[src/rtl/seg7_scan_display.sv]
// Four-digit multiplexed 7-segment display driver.
// A prescaler divides clk into digit slots; a 2-bit index walks the digits once per frame.
// New data is staged in a pending register and only reaches the shadow (displayed) register
// at a frame boundary, so the visible value never changes mid-frame.
// All display outputs are registered, one cycle behind the scan state.
// Optional feature: define LEADING_ZERO_BLANK_EN to blank leading zero digits 3..1.
module seg7_scan_display #(
  parameter int unsigned SCAN_PERIOD  = 100_000,
  parameter int unsigned BLANK_CYCLES = 2,
  parameter int unsigned DP_POS       = 2
) (
  input  logic        clk,
  input  logic        rst,
  input  logic [15:0] data_in,
  input  logic        load,
  output logic [3:0]  an,
  output logic [6:0]  seg,
  output logic        dp,
  output logic        frame_done
);

  localparam int unsigned PW = (SCAN_PERIOD > 1) ? $clog2(SCAN_PERIOD) : 1;
  localparam logic [PW-1:0] PrescMax = PW'(SCAN_PERIOD - 1);
  localparam logic [PW-1:0] BlankLen = PW'(BLANK_CYCLES);
  localparam logic [1:0]    DpIdx    = 2'(DP_POS);

  localparam logic [6:0] SegOff  = 7'b1111111;
  localparam logic [6:0] SegDash = 7'b0111111;

  // Scan state
  logic [PW-1:0] presc_q, presc_d;
  logic [1:0]    idx_q, idx_d;

  // Data path state
  logic [15:0] shadow_q, shadow_d;
  logic [15:0] pend_val_q, pend_val_d;
  logic        pend_flag_q, pend_flag_d;

  // Registered outputs
  logic [3:0] an_q, an_d;
  logic [6:0] seg_q, seg_d;
  logic       dp_q, dp_d;
  logic       frame_done_q, frame_done_d;

  logic       tick;
  logic       boundary;
  logic       slot_blank;
  logic [3:0] cur_digit;
  logic       lz_blank;

  assign tick     = (presc_q == PrescMax);
  assign boundary = tick && (idx_q == 2'd3);

  // Segment pattern for one BCD digit; 10..15 show a dash.
  function automatic logic [6:0] seg_decode(input logic [3:0] d);
    logic [6:0] s;
    unique case (d)
      4'd0:    s = 7'b1000000;
      4'd1:    s = 7'b1111001;
      4'd2:    s = 7'b0100100;
      4'd3:    s = 7'b0110000;
      4'd4:    s = 7'b0011001;
      4'd5:    s = 7'b0010010;
      4'd6:    s = 7'b0000010;
      4'd7:    s = 7'b1111000;
      4'd8:    s = 7'b0000000;
      4'd9:    s = 7'b0010000;
      default: s = SegDash;
    endcase
    return s;
  endfunction

  // Prescaler wraps every slot; digit index advances on each tick.
  always_comb begin
    presc_d = tick ? '0 : presc_q + PW'(1);
    idx_d   = tick ? idx_q + 2'd1 : idx_q;
  end

  // Pending/shadow handoff: only a frame boundary may change what is displayed.
  always_comb begin
    shadow_d    = shadow_q;
    pend_val_d  = pend_val_q;
    pend_flag_d = pend_flag_q;
    if (boundary) begin
      // A load landing exactly on the boundary bypasses the pending stage.
      if (load) begin
        shadow_d = data_in;
      end else if (pend_flag_q) begin
        shadow_d = pend_val_q;
      end
      pend_flag_d = 1'b0;
    end else if (load) begin
      pend_val_d  = data_in;
      pend_flag_d = 1'b1;
    end
  end

  // Select the shadow digit addressed by the current index.
  always_comb begin
    cur_digit = 4'd0;
    unique case (idx_q)
      2'd0: cur_digit = shadow_q[3:0];
      2'd1: cur_digit = shadow_q[7:4];
      2'd2: cur_digit = shadow_q[11:8];
      2'd3: cur_digit = shadow_q[15:12];
      default: cur_digit = 4'd0;
    endcase
  end

`ifdef LEADING_ZERO_BLANK_EN
  // A digit is a leading zero when it and every digit above it are zero; digit 0 always shows.
  always_comb begin
    lz_blank = 1'b0;
    unique case (idx_q)
      2'd1: lz_blank = (shadow_q[15:4] == 12'd0);
      2'd2: lz_blank = (shadow_q[15:8] == 8'd0);
      2'd3: lz_blank = (shadow_q[15:12] == 4'd0);
      default: lz_blank = 1'b0;
    endcase
  end
`else
  // Leading-zero blanking not built; every digit is decoded.
  always_comb begin
    lz_blank = 1'b0;
  end
`endif

  // Next values of the registered display outputs.
  always_comb begin
    slot_blank   = (presc_q < BlankLen);
    an_d         = slot_blank ? 4'b1111 : ~(4'b0001 << idx_q);
    seg_d        = lz_blank ? SegOff : seg_decode(cur_digit);
    // The decimal point ignores blanking; the anode already gates it.
    dp_d         = (idx_q != DpIdx);
    frame_done_d = boundary;
  end

  // State and output registers with synchronous active-low reset.
  always_ff @(posedge clk) begin
    if (!rst) begin
      presc_q      <= '0;
      idx_q        <= 2'd0;
      shadow_q     <= 16'd0;
      pend_val_q   <= 16'd0;
      pend_flag_q  <= 1'b0;
      an_q         <= 4'b1111;
      seg_q        <= SegOff;
      dp_q         <= 1'b1;
      frame_done_q <= 1'b0;
    end else begin
      presc_q      <= presc_d;
      idx_q        <= idx_d;
      shadow_q     <= shadow_d;
      pend_val_q   <= pend_val_d;
      pend_flag_q  <= pend_flag_d;
      an_q         <= an_d;
      seg_q        <= seg_d;
      dp_q         <= dp_d;
      frame_done_q <= frame_done_d;
    end
  end

  assign an         = an_q;
  assign seg        = seg_q;
  assign dp         = dp_q;
  assign frame_done = frame_done_q;

endmodule

[config.mk]
export PLATFORM = asap7
export DESIGN_NAME = seg7_scan_display
export DESIGN_NICKNAME = d
export VERILOG_FILES = /design/src/rtl/seg7_scan_display.sv
export SDC_FILE = /design/constraint.sdc
export NUM_CORES = 1
export LEC_CHECK = 0
export ABC_AREA = 1
export BUFFER_PORTS_ARGS = -buffer_cell BUFx2_ASAP7_75t_R
export CORE_MARGIN = 0.75
export CORE_UTILIZATION = 25
export CORNER = BC
export DETAILED_ROUTE_END_ITERATION = 12
export RECOVER_POWER = 50
export SYNTH_ARGS = -nofsm -noshare
export SYNTH_HDL_FRONTEND = slang
export SYNTH_SLANG_ARGS = --single-unit
[constraint.sdc]
# times in ps, capacitances in fF
create_clock -name clk -period 190 [get_ports clk]
set_input_delay 19 -clock clk [delete_from_list [all_inputs] [get_ports clk]]
set_output_delay 19 -clock clk [all_outputs]
set_load 1 [all_outputs]
==> results of run 1 <==
## Yosys cell counts, types with 6 or more instances
cell      instances  area share
AND3x1           12       0.019
AO21x1           19       0.031
AOI21x1          43       0.092
BUFx2            10       0.013
DFFHQNx1         65        0.35
INVx1            69       0.056
INVx2             8      0.0086
NAND2x1          36       0.058
NAND2x2           6       0.016
NAND3x1          36        0.11
NOR2x1           37       0.060
OAI21x1          43       0.092
## layout make-up
| cell class | instances | area, um2 |
|---|---|---|
| clock inverter | 2 | 0.146 |
| tap | 108 | 3.15 |
| multi-input combinational | 263 | 29.7 |
| fill | 939 | 148 |
| inverter | 78 | 3.57 |
| timing repair buffer | 96 | 7.95 |
| clock buffer | 14 | 2.90 |
| sequential | 65 | 19.0 |
## registers in the layout (all words and copies together) (netlist names)
| signal | cells |
|---|---|
| an | 4 |
| dp | 1 |
| frame_done | 1 |
| idx_q | 2 |
| pend_flag_q | 1 |
| pend_val_q | 16 |
| presc_q | 17 |
| seg | 7 |
| shadow_q | 16 |
## worst max-delay path by stage
stage          slack [ps]    endpoint        from
6_report                3      seg[1]    idx_q[0]
5_1_grt                -4      seg[1]    idx_q[0]
4_1_cts                 2      seg[1]    idx_q[0]
3_5_place_dp           -1      seg[1]    idx_q[1]
3_3_place_gp            4      seg[1]    idx_q[1]
2_1_floorplan           2  presc_q[1]  presc_q[6]
## per-stage QoR
stage	setup slack, ps	cell area (um2)
finish	3.03	66.4
global route	-4.00	66.4
CTS	1.53	65.9
detailed placement	-1.47	61.1
global placement	3.55	61.1
floorplan	2.20	54.3
## cells by family after synthesis
kind of cell              count (synthesis)  share of synthesized area
xor gates and xnor gates                  3                    0.00886
AOI/OAI and AO/OA                       111                      0.228
and+or+nand+nor                         149                      0.309
buffers and inverters                   100                      0.105
DFF                                      65                      0.349
## where the power goes
group,switching [uW],internal (uW),total [uW]
sequential,7.69,524,532
combinational,72.7,49.8,123
clock,212,432,645
## per-layer routing
metal | GRT usage | vias to the layer above | share of wire
M1 | - | 1540 | -
M2 | 0.113 | 1900 | 0.47
M3 | 0.0821 | 89 | 0.46
M4 | 0.0193 | 14 | 0.061
M5 | 0.0120 | 0 | 0.016
M6 | 0 | 0 | 0
M7 | 0 | - | 0
## worst min-delay path: cells and delay by family
| family | cells | cell delay (ps) |
|---|---|---|
| buf+inv | 2 | 24 |
| simple gates | 1 | 11 |
| compound gates | 1 | 7 |
## what timing repair did
action / in CTS / in global routing
endpoints found under the hold margin: 22 / 1
pin swaps: 0 / 3
hold buffers: 23 / 1
setup buffers: 1 / 4
setup endpoints to repair: 2 / 29
gates resized for setup: 0 / 1
==> summary.txt, run 1 <==
Global routing
  • Total GRT Usage: 0.0461
  • First-pass GRT wire length: 1.58 mm
  • Number of global-route vias before repair: around 3400
  • Largest net degree at the start of global routing: 26
  • Total grt overflow: 0

Timing
  • Slew Limit Fails: 0
  • Worst-Margin Slew: 79.1 ps
  • Final worst-path cycle share: 0.984
  • Slew headroom: 0.753
  • Setup TNS: 0 ps
  • RSZ-0062 raised after global routing: true
  • Fin crit period: roughly 190 ps
  • Final Hold Vio Count: 0
  • Worst setup skew after layout: 2.89 ps
  • Highest Clock Rate: between 5 and 6 GHz
  • # setup viols final: 0
  • Fin Hold WS: approximately 1.8 ps

Layout
  • Commonest non-fill, non-tap cell in the layout: INVx1
  • Area grow syn2layout: 22.2%
  • Final core utilization: 0.310
  • Number of diodes: 0
  • Fraction of layout cells with a size suffix above 1: 0.280
  • Nets: 532
  • Final non-filler cell total: approximately 630
  • Commonest cells after routing, fill and taps aside: INVx1 (69), DFFHQNx1 (65), BUFx2 (55), OAI21x1 (43), AOI21x1 (43)

Detailed routing
  • Wire per inst: 1.47 um
  • Initial DRC count: 55
  • M2 wire length: 430 um
  • Vias per cell: around 5.7
  • Routed length on M4: 56 um
  • DRT Wirelength: 922 um
  • Post-DRT Antenna Nets: 0
  • Via count: 3543
  • Detailed-router iteration count before antenna repair: 4
  • Routed wl M3: 420 um
  • DRC Markers: 0

Critical path
  • Reg2reg start: idx_q[0]
  • Crit path cell chain: BUFx6f, INVx2, NAND2x1, OAI21x1, NOR2x2, NAND2x2, AOI21x1, NAND2x1
  • WP data required: 226 ps
  • CP Class: reg2reg
  • CP Depth: 8
  • Reg2Reg Depth: 8
  • Buf/Inv on CP: 2
  • Slowest CP cell: DFFHQNx1
  • Worst-path fanout max: 6
  • Worst setup EP type: flip-flop
  • Reg-to-Reg End: seg[1]
  • Flop2flop setup slack: between 3 and 4 ps
  • Worst path arrival time: 223 ps
  • CP Launch Type: flip-flop
  • Crit-path leading delay family: simple AND/OR/NAND/NOR gates
  • Slowest stage delay, CP: between 40 and 50 ps
  • Most frequent CP cell: NAND2x1

Synth
  • Post-Syn Area per Cell: 0.127 um2
  • Register bit count reported by yosys: 65
  • Synth Warn #: 1
  • Cell count after synthesis: 428
  • Seq/Total Area, Yosys: 0.349
  • Asr flop ratio synth: 0
  • Top_reg_cell synth: DFFHQNx1
  • Post-Synthesis Cell Area: 54.3 um2
  • Syn Nets: roughly 450
  • Netlist cell types: 29

Worst hold path
  • Hold path depth: 4
  • Worst min path class: in2reg
  • Worst Hold End: pend_val_q[7]
  • Hold path start: data_in[7]

CTS
  • Reg clk slew, reported paths: ~18 ps
  • H-tree level count: 3
  • Clock Latency Late Sink: 48 ps
  • Clk root buf: BUFx4
  • TritonCTS clock tree: done
  • Num CTS Buffers: 9
  • Clock sinks: 65
  • CTS Buffer Depth: 2

Run
  • Maxcap violations: 0

Place
  • Inst Count DP: 581
  • Hpwl dp: 719 um
  • Routability-driven placement congestion ratio: 0.527
  • Port Buffer Count: 31

Run status
  • Status: completed

Pwr
  • Power Total: 1300 uW
  • Peak supply drop: around 4.5 mV
  • P per Cell Area: 19600 nW/um2
  • Lkg Pwr: 0.0429 uW

Floorplan
  • Initial Util: 0.254
  • Boundary pin count: 32
  • # rows: 54
  • Die H: 16.2 um
  • Die area: 264 um2
  • Core footprint: 214 um2
  • Die W: around 16 um
No activity file was read; power rests on OpenSTA's default activity.
==> run 2, diff against run 1 <==
--- a/config.mk
+++ b/config.mk
@@ -11,6 +11,7 @@
 export CORE_UTILIZATION = 25
 export CORNER = BC
 export DETAILED_ROUTE_END_ITERATION = 12
+export GPL_TIMING_DRIVEN = 0
 export RECOVER_POWER = 50
 export SYNTH_ARGS = -nofsm -noshare
 export SYNTH_HDL_FRONTEND = slang
==> summary.txt, run 2 (same netlist as run 1, synthesis figures left out) <==
Detailed routing
  • Routed wl M3: 451 um (+7.4%)
  • DRT Wirelength: 973 um (+5.5%)
  • Wire per inst: 1.56 um (+5.9%)
  • M2 wire length: 436 um (+1.4%)
  • Vias per cell: 5.77 (+2.0%)
  • Detailed-router iteration count before antenna repair: 2 (-2)
  • Routed length on M4: 69 um (+23%)
  • Via count: 3602 (+1.7%)
  • Initial DRC count: 31 (-44%)
  • Post-DRT Antenna Nets: 0 (unchanged)
  • DRC Markers: 0 (unchanged)

Critical path
  • CP Class: reg2reg
  • Worst setup EP type: flip-flop
  • CP Launch Type: flip-flop
  • WP data required: 227 ps (about the same)
  • Worst path arrival time: 230 ps (+7 ps)
  • Worst-path fanout max: 5 (-1)

Worst hold path
  • Worst min path class: in2reg

Place
  • Routability-driven placement congestion ratio: 0.533 (+1.1%)
  • Dpl cell area: 59.7 um2 (-2.4%)
  • Port Buffer Count: 30 (-3.2%)
  • Hpwl dp: 740 um (+2.9%)

Global routing
  • Total GRT Usage: 0.0474 (+0.00129)
  • Largest net degree at the start of global routing: 13 (-50%)
  • Total grt overflow: 0 (unchanged)
  • Number of global-route vias before repair: 3397 (-0.82%)
  • First-pass GRT wire length: 1.60 mm (+1.3%)

CTS
  • TritonCTS clock tree: done
  • Clock Latency Late Sink: 48 ps (about the same)
  • Num CTS Buffers: 9 (unchanged)
  • Clk root buf: BUFx4
  • Reg clk slew, reported paths: 17 ps (about the same)
  • Clock sinks: 65 (unchanged)
  • H-tree level count: 3 (unchanged)
  • CTS Buffer Depth: 2 (unchanged)

Pwr
  • Lkg Pwr: 0.0424 uW (-1.2%)
  • P per Cell Area: 17800 nW/um2 (-9.2%)
  • Peak supply drop: 4.55 mV (+1.9%)

Timing
  • Highest Clock Rate: 5.19 GHz (-3.0%)
  • Worst-Margin Slew: 67.0 ps (-12.2 ps)
  • Final Hold Vio Count: 0 (unchanged)
  • Final worst slack: -2.85 ps (-5.88 ps)
  • Worst setup skew after layout: 2.44 ps (-0.444 ps)
  • Slew Limit Fails: 0 (unchanged)
  • Final worst-path cycle share: 1.01 (+0.0309)
  • # setup viols final: 21 (+21)
  • RSZ-0062 raised after global routing: true
  • Slew headroom: 0.791 (+0.0381)
  • Fin crit period: 193 ps (+5.88 ps)
  • Fin Hold WS: 1.84 ps (+0.0264 ps)

Layout
  • Top flop regs: presc_q (17), pend_val_q (16), shadow_q (16)
  • Biggest register: presc_q
  • Fill count: 959 (+2.1%)
  • Max reg flops: 17 (unchanged)
  • Fraction of layout cells with a size suffix above 1: 0.302 (+0.0224)
  • Cell area after layout: 66.7 um2 (+0.44%)
  • Commonest non-fill, non-tap cell in the layout: INVx1
  • Area grow syn2layout: 22.8%
  • Number of diodes: 0 (unchanged)
  • Nets: 530 (-0.38%)
  • Commonest cells after routing, fill and taps aside: INVx1 (69), BUFx2 (63), DFFHQNx1 (63), OAI21x1 (43), AOI21x1 (43)

Floorplan
  • Die W: 16.2 um (unchanged)
  • # rows: 54 (unchanged)
  • Core footprint: 214 um2 (unchanged)
  • Boundary pin count: 32 (unchanged)
  • Die area: 264 um2 (unchanged)
  • Die H: 16.2 um (unchanged)
  • Initial Util: 0.254 (unchanged)

Run status
  • Failing checks: negative setup slack
  • Status: finished, violations left

Run
  • Maxcap violations: 0 (unchanged)
run 2: cell types whose count changed in the layout (fill, tap and decap cells not counted), sizes merged:
cell  previous run  this run
BUF            110       106
INV             80        82
run 2: layout make-up:
| cell class | count | area, um2 | area share |
|---|---|---|---|
| multi-input cells | 263 | 30.7 | 0.460 |
| flip-flops and latches | 65 | 19.0 | 0.285 |
| repair buffers | 71 | 5.50 | 0.0824 |
| inverters | 78 | 3.57 | 0.0536 |
| well taps | 108 | 3.15 | 0.0472 |
| plain buffers | 22 | 2.30 | 0.0345 |
| clock buffers | 13 | 2.14 | 0.0321 |
| clock inverters | 3 | 0.277 | 0.00415 |
| repair inverters | 1 | 0.0729 | 0.00109 |
run 2: layer usage:
layer | GRT usage | up-vias | part of all wire
M3 | 0.0863 | 138 | 0.46
M2 | 0.115 | 1915 | 0.45
M5 | 0.0134 | 0 | 0.017
M4 | 0.0181 | 16 | 0.071
M1 | - | 1533 | -
M6 | 0 | 0 | 0
M7 | 0 | - | 0
run 2: worst paths after layout:
path | from | to | slack (ps) | cells past startpoint
setup reg to reg | presc_q[8] | pend_val_q[0] | -3 | 8
setup / recovery | presc_q[8] | pend_val_q[0] | -3 | 8
hold reg to reg | presc_q[15] | presc_q[15] | 43 | 1
hold / removal | data_in[11] | pend_val_q[11] | 2 | 4
run 2: repair_timing:
action,CTS,global route
resized for setup,9,15
setup buffers,7,10
cloned,1,1
hold buffers,22,1
setup endpoints to repair,41,50
endpoints found under the hold margin,22,1
pin swaps,6,19
run 2: report_power, final:
part | switching (uW) | leakage [uW] | internal (uW)
Clock | 212 | 0.00213 | 311
Combinational | 76.4 | 0.0299 | 53.1
Sequential | 7.94 | 0.0104 | 525
Total | 297 | 0.0424 | 889
run 2: worst max-delay path, stage by stage (launching register included):
cell,delay [ps]
DFFHQNx1,46
NAND2x1,19
NOR2x1,18
NAND2x2,17
NOR2x2,14
NAND3x2,20
BUFx3,25
NAND3x1,10
AOI21x1,9
run 2: stage by stage:
step                setup WS [ps]   util  setup TNS, ps  total power, uW  cells
finish                      -2.85  0.311          -30.4             1190    624
global route                -8.38  0.311           -258             1210    624
CTS                         -2.84  0.301          -20.2             1190    612
detailed placement          -12.7  0.279           -332              662    566
global placement            -13.0  0.279           -312              661    566
floorplan                    2.20      -              0              637    428
